[src/rtl/sram_like_arbiter.sv]
// Merges inst and data SRAM-like masters onto one downstream port; data_ok is routed back through an ID FIFO.
// Zero-latency request mux and response routing; a stalled grant is locked until m_addr_ok; issue stalls at MAX_OUT.
// Define ARB_RR_EN for a round-robin tie-break in IDLE (default: fixed data priority).
module sram_like_arbiter #(
   parameter int MAX_OUT = 2,
   parameter int ADDR_W  = 32,
   parameter int DATA_W  = 32
) (
   input  logic              clk,
   input  logic              resetn,
   input  logic              inst_req,
   input  logic              inst_wr,
   input  logic [1:0]        inst_size,
   input  logic [ADDR_W-1:0] inst_addr,
   input  logic [DATA_W-1:0] inst_wdata,
   output logic              inst_addr_ok,
   output logic              inst_data_ok,
   output logic [DATA_W-1:0] inst_rdata,
   input  logic              data_req,
   input  logic              data_wr,
   input  logic [1:0]        data_size,
   input  logic [ADDR_W-1:0] data_addr,
   input  logic [DATA_W-1:0] data_wdata,
   output logic              data_addr_ok,
   output logic              data_data_ok,
   output logic [DATA_W-1:0] data_rdata,
   output logic              m_req,
   output logic              m_wr,
   output logic [1:0]        m_size,
   output logic [ADDR_W-1:0] m_addr,
   output logic [DATA_W-1:0] m_wdata,
   input  logic              m_addr_ok,
   input  logic              m_data_ok,
   input  logic [DATA_W-1:0] m_rdata
);

   localparam int CNT_W = $clog2(MAX_OUT + 1);
   localparam int PTR_W = (MAX_OUT > 1) ? $clog2(MAX_OUT) : 1;
   localparam logic [CNT_W-1:0] CNT_MAX  = CNT_W'(MAX_OUT);
   localparam logic [PTR_W-1:0] PTR_LAST = PTR_W'(MAX_OUT - 1);

   typedef enum logic [1:0] {IDLE, LOCK_I, LOCK_D} state_t;

   state_t             state;
   logic [CNT_W-1:0]   cnt;
   logic [PTR_W-1:0]   wptr;
   logic [PTR_W-1:0]   rptr;
   logic [MAX_OUT-1:0] id_q;

   logic gnt_vld;
   logic gnt_id;
   logic tie_id;
   logic granted_req;
   logic sel;
   logic issue;
   logic accept;
   logic pop;
   logic head;

   function automatic logic [PTR_W-1:0] ptr_inc(input logic [PTR_W-1:0] p);
      return (p == PTR_LAST) ? '0 : p + 1'b1;
   endfunction

`ifdef ARB_RR_EN
   logic last_id;

   // Tie goes to whichever channel did not win the most recent acceptance.
   always_ff @(posedge clk) begin
      if (!resetn)
         last_id <= 1'b0;
      else if (accept)
         last_id <= gnt_id;
   end

   assign tie_id = ~last_id;
`else
   assign tie_id = 1'b1;
`endif

   always_comb begin
      gnt_vld = 1'b0;
      gnt_id  = 1'b0;
      case (state)
         LOCK_I: begin
            gnt_vld = 1'b1;
            gnt_id  = 1'b0;
         end
         LOCK_D: begin
            gnt_vld = 1'b1;
            gnt_id  = 1'b1;
         end
         default: begin
            if (inst_req && data_req) begin
               gnt_vld = 1'b1;
               gnt_id  = tie_id;
            end else if (data_req) begin
               gnt_vld = 1'b1;
               gnt_id  = 1'b1;
            end else if (inst_req) begin
               gnt_vld = 1'b1;
               gnt_id  = 1'b0;
            end
         end
      endcase
   end

   assign granted_req = gnt_vld & (gnt_id ? data_req : inst_req);
   assign sel         = resetn & granted_req;
   // Gate on the registered count only, so a slot freed this cycle is reusable next cycle.
   assign issue       = sel & (cnt < CNT_MAX);
   assign accept      = issue & m_addr_ok;
   assign pop         = resetn & m_data_ok & (cnt != '0);
   assign head        = id_q[rptr];

   assign m_req   = issue;
   assign m_wr    = sel & (gnt_id ? data_wr : inst_wr);
   assign m_size  = sel ? (gnt_id ? data_size  : inst_size)  : '0;
   assign m_addr  = sel ? (gnt_id ? data_addr  : inst_addr)  : '0;
   assign m_wdata = sel ? (gnt_id ? data_wdata : inst_wdata) : '0;

   assign inst_addr_ok = accept & ~gnt_id;
   assign data_addr_ok = accept &  gnt_id;
   assign inst_data_ok = pop & ~head;
   assign data_data_ok = pop &  head;
   assign inst_rdata   = resetn ? m_rdata : '0;
   assign data_rdata   = resetn ? m_rdata : '0;

   always_ff @(posedge clk) begin
      if (!resetn) begin
         state <= IDLE;
         cnt   <= '0;
         wptr  <= '0;
         rptr  <= '0;
         id_q  <= '0;
      end else begin
         case (state)
            IDLE:    if (issue && !m_addr_ok) state <= gnt_id ? LOCK_D : LOCK_I;
            LOCK_I,
            LOCK_D:  if (m_addr_ok) state <= IDLE;
            default: state <= IDLE;
         endcase

         if (accept) begin
            id_q[wptr] <= gnt_id;
            wptr       <= ptr_inc(wptr);
         end
         if (pop)
            rptr <= ptr_inc(rptr);

         case ({accept, pop})
            2'b10:   cnt <= cnt + 1'b1;
            2'b01:   cnt <= cnt - 1'b1;
            default: cnt <= cnt;
         endcase
      end
   end

endmodule

[config.mk]
export PLATFORM = asap7
export DESIGN_NAME = sram_like_arbiter
export DESIGN_NICKNAME = d
export VERILOG_FILES = /design/src/rtl/sram_like_arbiter.sv
export SDC_FILE = /design/constraint.sdc
export NUM_CORES = 1
export LEC_CHECK = 0
export BUFFER_PORTS_ARGS = -buffer_cell BUFx2_ASAP7_75t_R
export CORE_ASPECT_RATIO = 0.5
export CORE_UTILIZATION = 36
export CORNER = BC
export CTS_CLUSTER_DIAMETER = 20
export DETAILED_ROUTE_END_ITERATION = 8
export GPL_ROUTABILITY_DRIVEN = 0
export PLACE_DENSITY_LB_ADDON = 0.1
export SYNTH_ARGS = -nofsm -noshare
export SYNTH_HDL_FRONTEND = slang
export SYNTH_SLANG_ARGS = --single-unit
export TNS_END_PERCENT = 10
[constraint.sdc]
# times in ps, capacitances in fF
create_clock -name clk -period 220 [get_ports clk]
set_input_delay 33 -clock clk [delete_from_list [all_inputs] [get_ports clk]]
set_output_delay 33 -clock clk [all_outputs]
set_load 5 [all_outputs]
==> flow_metrics.py, run 1 <==
metrics = {
    "run_status": {
        "status": "complete, but fails checks",
        "violations": "negative setup slack",
    },
    "sta": {
        "timing_hold_violations_final": 0,
        "finalWorstPathRequiredPeriod_ps": 253,
        "fin_worst_skew_ps": 0.572,
        "final.hold.worst_slack_ps": 27.1,
        "rsz0062_at_grt": "true",
        "timing.final.ws_setup_ps": -33.3,
        "setup-tns-final_ps": -1668,
        "timing_max_transition_violations_final": 0,
        "slew-limit-headroom_pct": 80.7,
        "report.final.setup_viol": 69,
        "post-route-period-util_pct": 115,
        "fmax_mhz": 3950,
        "transition_time_at_the_pin_with_the_least_slew_margin_ps": 61.6,
    },
    "critical_path": {
        "critical_path.max_fanout": 36,
        "worst_ep_arrival_time_ps": 220,
        "timing.critical_path.slowest_stage_cell": "DFFHQNx1",
        "reg2regPathDepth": 7,
        "critPathKind": "reg -> out",
        "timing.critical_path.slowest_cell_delay_ps": 40,
        "cells_along_the_critical_path": "BUFx3 > BUFx4f > MAJx2 > BUFx12f > AO21x1 > AND2x4 > BUFx3",
        "crit_required_ps": 187,
        "path_delay_family": "buffers and inverters",
        "endpoint_kind": "primary output",
        "critical_path.n_buffers_inverters": 4,
        "crit-reg2reg-capture": "id_q[0]",
        "setup.worst_path.start": "state[1]",
        "regToRegSetupSlack_ps": 42,
        "critPathMostFrequentCell": "BUFx3",
        "reg2reg_from": "state[0]",
        "worst_setup_path_start_kind": "flop",
    },
    "place": {
        "io_buffers": 307,
        "dp.final_hpwl_um": 1030,
    },
    "floorplan": {
        "dieHeight_um": 8.65,
        "fp.dieArea_um2": 132,
        "io_pins": 308,
        "core.rowCount": 24,
        "initial_core_util_pct": 37.1,
        "chipWidth_um": 15.3,
        "total_core_area_um2": 85.7,
    },
    "cts": {
        "worstSkewPairLatency_ps": 34,
        "tritoncts.num_buffers": 3,
        "clock_path_buffers": 2,
        "worst_setup_hold_path_clk_slew_ps": 9,
        "cts.sink_count": 8,
        "h-tree-depth": 1,
        "cts_root_buf": "BUFx4",
        "tritoncts": "built",
        "cts_hold_repair.buffers": 0,
    },
    "final_layout": {
        "nFillCells": 531,
        "register_area_um2": 2.36,
        "number_of_diodes": 0,
        "multi_input_area_um2": 24.7,
        "syn2layout_area_growth_pct": 74.7,
        "fin_nets": 792,
        "post_route_cells_drive_above_1_share_pct": 84.5,
        "final_common_cell": "BUFx2",
        "layout.cells.most_common_list": "242 x BUFx2, 173 x AND2x2, 68 x AO21x1, 61 x BUFx3, 17 x BUFx6f",
    },
    "routing": {
        "initialDrtViolationCount": 54,
        "avgRoutedWirePerCell_um": 1.83,
        "route.detailed.drc": 0,
        "dr.pass1.iters": 4,
        "finalWirelength_um": 1220,
        "viasPerCell": 5.92,
        "postRouteAntennaNets": 0,
        "vias": 3946,
    },
    "synth": {
        "synth.lib_cells_used.distinct": 19,
        "syn-cell-area_um2": 31.8,
        "synth_largest_area_cell": "AND2x2",
        "synth.top_cell.area_share_pct": 48.1,
        "post_synth_main_area_contributors": "AND2x2 48%, AO21x1 19%, BUFx2 12%, DFFHQNx1 7.3%, OA21x2 2.6%",
        "mean_post_synth_cell_area_um2": 0.0914,
        "synth_warnings": 1,
        "synth-seq-area-share_pct": 7.34,
        "netlist_instances": 348,
        "synth.ff_latch_count": 8,
        "syn_nets": 520,
    },
    "power": {
        "power_dens_cells_mw_per_mm2": 9950,
        "pwr-share-clk_pct": 9.2,
        "seqPwrFrac_pct": 11.0,
        "p_total_uw": 553,
        "power_report.internal_total_uw": 327,
        "power.net_switching_uw": 226,
        "power.switching_fraction_pct": 40.8,
        "combinationalPowerShare_pct": 79.8,
        "leakagePower_uw": 0.0425,
        "peakVddDrop_v": 0.00239,
    },
    "min_path": {
        "timing.hold.worst_endpoint": "cnt[1]",
        "timing.hold.worst_path_depth": 3,
        "hold_sp": "m_data_ok",
        "hold_class": "in -> reg",
    },
    "global_route": {
        "grt_pass1_wl_um": 1820,
        "grt_start_max_net_pins": 40,
        "grt_remaining_overflow": 0,
        "first_global_vias": 3806,
        "grtUsageTotal_pct": 10.5,
    },
    "job": {
        "cap_violations": 0,
    },
}
[state kept, by name, indices dropped and copies added, names as in the netlist]
name / count
cnt: 2
rptr: 1
state: 2
id_q: 2
wptr: 1
[power groups by stage]
stage,registers [µW],clock network (µW),logic [µW]
2_1_floorplan,62.3,0,286
3_3_place_gp,62.4,0,412
3_5_place_dp,62.4,0,413
4_1_cts,61.0,51.4,419
5_1_grt,61.1,54.1,456
6_report,61.0,50.7,441
[cells by family (layout without fill, tap and decap cells)]
family | count (synthesis) | count (layout) | share of synthesized area (%)
adder cells (fa/ha/maj) | 2 | 3 | 0.825
buffers and inverters | 69 | 338 | 15.8
XOR/XNOR | 3 | 3 | 1.60
AND/OR/NAND/NOR | 184 | 184 | 50.7
AO/OA/AOI/OAI | 82 | 82 | 23.8
flip-flops | 8 | 8 | 7.34
[cells in the mapped netlist]
master and instances:
BUFx2 53, XNOR2x1 2, XNOR2x2 1, DFFHQNx1 8
AO32x1 1, INVx2 1, BUFx3 3, OA211x2 2
OA21x2 8, AOI21x1 2, AND3x1 6, OR3x1 2
BUFx6f 3, OA31x2 1, INVx1 9, MAJx2 2
AND2x2 175, AND4x1 1, AO21x1 68
[how the worst max path moves through the flow]
stage / end / slack (ps) / cells past startpoint
2_1_floorplan: m_wdata[11] / 23 / 6
3_3_place_gp: m_wdata[2] / 13 / 6
3_5_place_dp: m_wdata[2] / 12 / 7
4_1_cts: m_wdata[2] / -23 / 7
5_1_grt: m_wdata[9] / -33 / 7
6_report: m_wdata[16] / -33 / 7
[stage by stage]
stage	std cells	utilization, %	area, µm²	worst slack (ps)
after CTS	666	62.4	53.5	-23.1
after detailed placement	657	61.2	52.5	11.8
after global placement	657	61.2	52.5	12.8
final	666	64.8	55.6	-33.3
after global routing	666	64.8	55.6	-32.5
after floorplan	348	-	31.8	22.6
[layout make-up]
type	count	share of cell area (%)
Tap cell	48	2.52
Multi-Input combinational cell	272	44.5
Sequential cell	8	4.25
Inverter	10	0.840
Clock buffer	3	0.551
Timing Repair Buffer	325	47.4
[what timing repair did]
action / in CTS / in global routing
resized for setup: 7 / 98
setup buffers: 3 / 0
setup endpoints to repair: 69 / 70
cloned: 3 / 0
pin swaps: 2 / 7
[tightest hold or removal path, delay by kind of cell]
kind / cells / cell delay [ps]
buffers and inverters: 2 / 19
AOI/OAI and AO/OA: 1 / 18
[metal layers]
| layer | share of wire (%) | GRT usage, % | wire (µm) |
|---|---|---|---|
| M2 | 30 | 19.1 | 361 |
| M3 | 40 | 18.7 | 488 |
| M4 | 18 | 7.25 | 218 |
| M5 | 12 | 7.24 | 148 |
| M6 | 0 | 0 | 0 |
| M7 | 0 | 0 | 0 |
Power figures use the tool's default switching activity.
==> run 2: changes to the inputs <==
Settings changed: CTS_BUF_LIST set to BUFx8_ASAP7_75t_R.
==> run 2 against run 1 <==
The run still ends with negative setup slack unresolved. Global-route usage is 1.1 points higher. Count of clock-buffer cells in the layout stayed put. Via count is 2.0% higher. Sequential cell count stayed put. Die area stayed put. Clock skew is 0.16 ps lower. Sequential power hardly changed. Critical path depth stayed put. Largest power group unchanged.
==> flow_metrics.py, run 2 (synthesis results as in run 1) <==
metrics = {
    "sta": {
        "timing_max_transition_violations_final": 0,
        "finalWorstPathRequiredPeriod_ps": 238,
        "report.final.setup_viol": 69,
        "timing.final.ws_setup_ps": -17.9,
        "post-route-period-util_pct": 108,
        "final.hold.worst_slack_ps": 28.6,
        "timing_hold_violations_final": 0,
        "rsz0062_at_grt": "true",
        "slew-limit-headroom_pct": 80.1,
        "setup-tns-final_ps": -1025,
        "fin_worst_skew_ps": 0.416,
        "transition_time_at_the_pin_with_the_least_slew_margin_ps": 63.7,
        "fmax_mhz": 4200,
    },
    "cts": {
        "worstSkewPairLatency_ps": 31,
        "tritoncts": "built",
        "worst_setup_hold_path_clk_slew_ps": 8,
        "cts.sink_count": 8,
        "tritoncts.num_buffers": 3,
        "h-tree-depth": 1,
        "cts_root_buf": "BUFx8",
        "clock_path_buffers": 2,
    },
    "global_route": {
        "grt_start_max_net_pins": 40,
        "grt_remaining_overflow": 0,
        "grt_pass1_wl_um": 1970,
        "first_global_vias": 4032,
        "grtUsageTotal_pct": 11.6,
    },
    "min_path": {
        "timing.hold.worst_path_depth": 3,
        "hold_class": "in -> reg",
    },
    "power": {
        "p_total_uw": 627,
        "peakVddDrop_v": 0.00266,
        "power_dens_cells_mw_per_mm2": 10500,
        "leakagePower_uw": 0.0476,
    },
    "routing": {
        "vias": 4025,
        "avgRoutedWirePerCell_um": 1.95,
        "viasPerCell": 5.98,
        "dr.pass1.iters": 3,
        "finalWirelength_um": 1310,
        "route.detailed.drc": 0,
        "postRouteAntennaNets": 0,
        "initialDrtViolationCount": 70,
    },
    "critical_path": {
        "worst_ep_arrival_time_ps": 205,
        "critical_path.max_fanout": 14,
        "endpoint_kind": "primary output",
        "worst_setup_path_start_kind": "flop",
        "crit_required_ps": 187,
        "reg2regPathDepth": 7,
        "critPathKind": "reg -> out",
    },
    "run_status": {
        "violations": "negative setup slack",
        "status": "complete, but fails checks",
    },
    "final_layout": {
        "layout.cells.most_common_list": "241 x BUFx2, 169 x AND2x2, 72 x BUFx6f, 68 x AO21x1, 16 x BUFx3",
        "number_of_diodes": 0,
        "nFillCells": 481,
        "final_cell_area_um2": 59.8,
        "final_common_cell": "BUFx2",
        "multi_input_area_um2": 25.1,
        "largest_registers": "cnt (2), id_q (2), state (2)",
        "fin_nets": 799,
        "post_route_cells_drive_above_1_share_pct": 84.5,
        "syn2layout_area_growth_pct": 88.1,
        "register_area_um2": 2.35,
    },
    "floorplan": {
        "initial_core_util_pct": 37.1,
        "total_core_area_um2": 85.7,
        "dieHeight_um": 8.65,
        "chipWidth_um": 15.3,
        "io_pins": 308,
        "core.rowCount": 24,
        "fp.dieArea_um2": 132,
    },
    "place": {
        "dp.final_hpwl_um": 1030,
        "io_buffers": 307,
        "dpl_worst_slack_ps": 11.8,
        "placed_cell_area_um2": 52.5,
    },
    "job": {
        "cap_violations": 0,
    },
}
-- run 2: cell count changes in the layout (fill, tap and decap cells not counted), moves of 3 or more --
cell | previous run | this run
BUFx3 | 61 | 16
BUFx4 | 3 | 0
BUFx4f | 3 | 0
AND2x2 | 173 | 169
BUFx6f | 17 | 72
BUFx8 | 0 | 3
AND2x4 | 2 | 6
-- run 2: area by class of cell --
| class | count | share of cell area, % |
|---|---|---|
| Inverter | 10 | 0.780 |
| Timing Repair Buffer | 331 | 50.1 |
| Clock buffer | 3 | 0.878 |
| Tap cell | 48 | 2.34 |
| Multi-Input combinational cell | 273 | 41.9 |
| Sequential cell | 8 | 3.92 |
-- run 2: report_power, final --
part / internal, µW / switching (µW) / total, µW / leakage, µW
Clock: 61.4 / 20.6 / 82.1 / 0.000457
Combinational: 268 / 216 / 484 / 0.0458
Sequential: 58.8 / 2.51 / 61.3 / 0.00136
-- run 2: through the flow --
stage	utilization, %	cells
2_1_floorplan	-	348
3_3_place_gp	61.2	657
3_5_place_dp	61.2	657
4_1_cts	69.3	673
5_1_grt	69.8	673
6_report	69.8	673
-- run 2: path summary, 6_finish.rpt --
| check | from | end | slack, ps |
|---|---|---|---|
| max | state[1] | m_wdata[0] | -18 |
| min reg2reg | id_q[0] | id_q[0] | 49 |
| max reg2reg | state[0] | id_q[0] | 40 |
| min | m_data_ok | cnt[1] | 29 |
-- run 2: per-layer routing --
| layer | GRT usage, % | part of all wire [%] | wire, µm |
|---|---|---|---|
| M6 | 0 | 0 | 0 |
| M3 | 21.1 | 40 | 528 |
| M7 | 0 | 0 | 0 |
| M2 | 22.1 | 32 | 425 |
| M4 | 6.74 | 16 | 208 |
| M5 | 7.34 | 11 | 149 |
-- run 2: worst max-delay path, cell delays in order, from the launching register on --
cell      delay [ps]
DFFHQNx1          43
INVx2             13
MAJx2             31
BUFx6f            22
AND2x2            16
AO21x1            16
AND2x2            16
BUFx6f            14
-- run 2: repair_timing --
| action | 4_1_cts | 5_1_grt |
|---|---|---|
| gates resized for setup | 206 | 13 |
| gates cloned | 11 | 0 |
| setup buffers | 2 | 0 |
| hold buffers | 0 | 0 |
| setup endpoints to repair | 69 | 69 |
| pin swaps | 5 | 3 |
==> run 3: changes to the inputs <==
Settings changed: PLACE_DENSITY set to 0.84, PLACE_DENSITY_LB_ADDON 0.1 to not set.
==> run 3 against run 2 <==
Cell area shrank 7.5%. Utilization shrank 5.3 points. Count of clock-buffer cells in the layout is the same. First-iteration DRC count grew 44%. Final cell count shrank 0.89%. The run still ends with negative setup slack unresolved. Global-route usage shrank 0.63 points. Fmax shrank 2.1%. Clock skew is essentially flat. Wire length shrank 0.99%.
==> flow_metrics.py, run 3 (synthesis results as in run 1) <==
metrics = {
    "run_status": {
        "status": "complete, but fails checks",
        "violations": "negative setup slack",
    },
    "final_layout": {
        "post_route_cells_drive_above_1_share_pct": 84.2,
        "number_of_diodes": 0,
        "final_cells": 667,
        "fin_nets": 793,
        "syn2layout_area_growth_pct": 73.9,
        "layout.cells.most_common_list": "280 x BUFx2, 168 x AND2x2, 68 x AO21x1, 31 x BUFx3",
        "final_common_cell": "BUFx2",
        "largest_registers": "cnt (2), id_q (2), state (2)",
    },
    "critical_path": {
        "path_delay_family": "buffers and inverters",
        "worst_ep_arrival_time_ps": 210,
        "critical_path.n_buffers_inverters": 3,
        "critPathMostFrequentCell": "AND2x2",
        "critical_path.max_fanout": 38,
        "worst_setup_path_start_kind": "flop",
        "timing.critical_path.slowest_stage_cell": "DFFHQNx1",
        "cells_along_the_critical_path": "INVx2 > MAJx2 > BUFx12f > AND2x2 > AO21x1 > AND2x2 > BUFx2",
        "timing.critical_path.slowest_cell_delay_ps": 43,
        "critPathKind": "reg -> out",
        "endpoint_kind": "primary output",
        "crit_required_ps": 187,
    },
    "sta": {
        "setup-tns-final_ps": -1216,
        "post-route-period-util_pct": 110,
        "finalWorstPathRequiredPeriod_ps": 243,
        "timing.final.ws_setup_ps": -23.1,
        "report.final.setup_viol": 69,
        "timing_max_transition_violations_final": 0,
        "transition_time_at_the_pin_with_the_least_slew_margin_ps": 62.7,
        "fin_worst_skew_ps": 0.385,
        "rsz0062_at_grt": "true",
        "slew-limit-headroom_pct": 80.4,
        "fmax_mhz": 4110,
        "timing_hold_violations_final": 0,
    },
    "floorplan": {
        "dieHeight_um": 8.65,
        "io_pins": 308,
        "chipWidth_um": 15.3,
        "initial_core_util_pct": 37.1,
        "total_core_area_um2": 85.7,
        "core.rowCount": 24,
        "fp.dieArea_um2": 132,
    },
    "cts": {
        "cts.sink_count": 8,
        "tritoncts": "built",
        "clock_path_buffers": 2,
        "h-tree-depth": 1,
        "cts_root_buf": "BUFx8",
        "worstSkewPairLatency_ps": 31,
        "tritoncts.num_buffers": 3,
        "worst_setup_hold_path_clk_slew_ps": 7,
    },
    "routing": {
        "avgRoutedWirePerCell_um": 1.95,
        "postRouteAntennaNets": 0,
        "finalWirelength_um": 1300,
        "route.detailed.drc": 0,
        "dr.pass1.iters": 4,
        "vias": 4161,
        "viasPerCell": 6.24,
        "initialDrtViolationCount": 101,
    },
    "global_route": {
        "grt_start_max_net_pins": 40,
        "grtUsageTotal_pct": 11.0,
        "grt_remaining_overflow": 0,
        "first_global_vias": 3958,
        "grt_pass1_wl_um": 1880,
    },
    "power": {
        "p_total_uw": 580,
        "leakagePower_uw": 0.0416,
        "power_dens_cells_mw_per_mm2": 10500,
        "peakVddDrop_v": 0.00291,
    },
    "place": {
        "dp.final_hpwl_um": 1090,
        "io_buffers": 307,
        "dpl.cell_count": 657,
    },
    "min_path": {
        "hold_class": "in -> reg",
    },
    "job": {
        "cap_violations": 0,
    },
}
run 3: cell type report:
cell class,count,area [µm²]
fillers,528,30.4
repair buffers,326,25.6
multi-input cells,272,25.0
flip-flops and latches,8,2.33
well taps,48,1.40
clock buffers,3,0.525
inverters,10,0.467
run 3: worst paths after layout:
| path | startpoint | endpoint | slack (ps) | cells past startpoint |
|---|---|---|---|---|
| max | state[1] | m_addr[27] | -23 | 7 |
| min | m_data_ok | cnt[1] | 29 | 3 |
| max reg2reg | state[0] | id_q[1] | 49 | 7 |
| min reg2reg | id_q[1] | id_q[1] | 50 | 2 |
run 3: power breakdown:
part	internal [µW]	switching, µW	leakage (µW)
sequential	58.8	2.32	0.00131
clock	61.4	19.6	0.000457
combinational	230	208	0.0399
total	350	230	0.0416
run 3: metrics by stage:
step	hold WS, ps	area, µm²	utilization [%]	setup slack [ps]
CTS	28.4	53.5	62.4	-19.4
global route	30.1	55.3	64.5	-24.4
global placement	49.0	52.5	61.2	13.1
finish	28.9	55.3	64.5	-23.1
floorplan	45.4	31.8	-	22.6
detailed placement	49.9	52.5	61.2	13.0
run 3: routing by layer:
layer  share of wire (%)  vias up  wire length, µm  GRT usage (%)
M7                     0        -                0              0
M6                     0        0                0              0
M5                    18        0              236           11.4
M4                    12      268              151           3.82
M3                    40      400              513           18.4
M2                    31     1877              397           21.2
M1                     -     1616                -              -
run 3: timing repair:
action / CTS / global route
setup endpoints to repair: 69 / 69
gates cloned: 0 / 5
resized for setup: 17 / 40
setup buffers: 1 / 1
pin swaps: 0 / 5
hold buffers: 0 / 0
run 3: worst min-delay path, cell delays in order:
cell and delay (ps):
BUFx2 12, INVx1 8, AO32x1 18
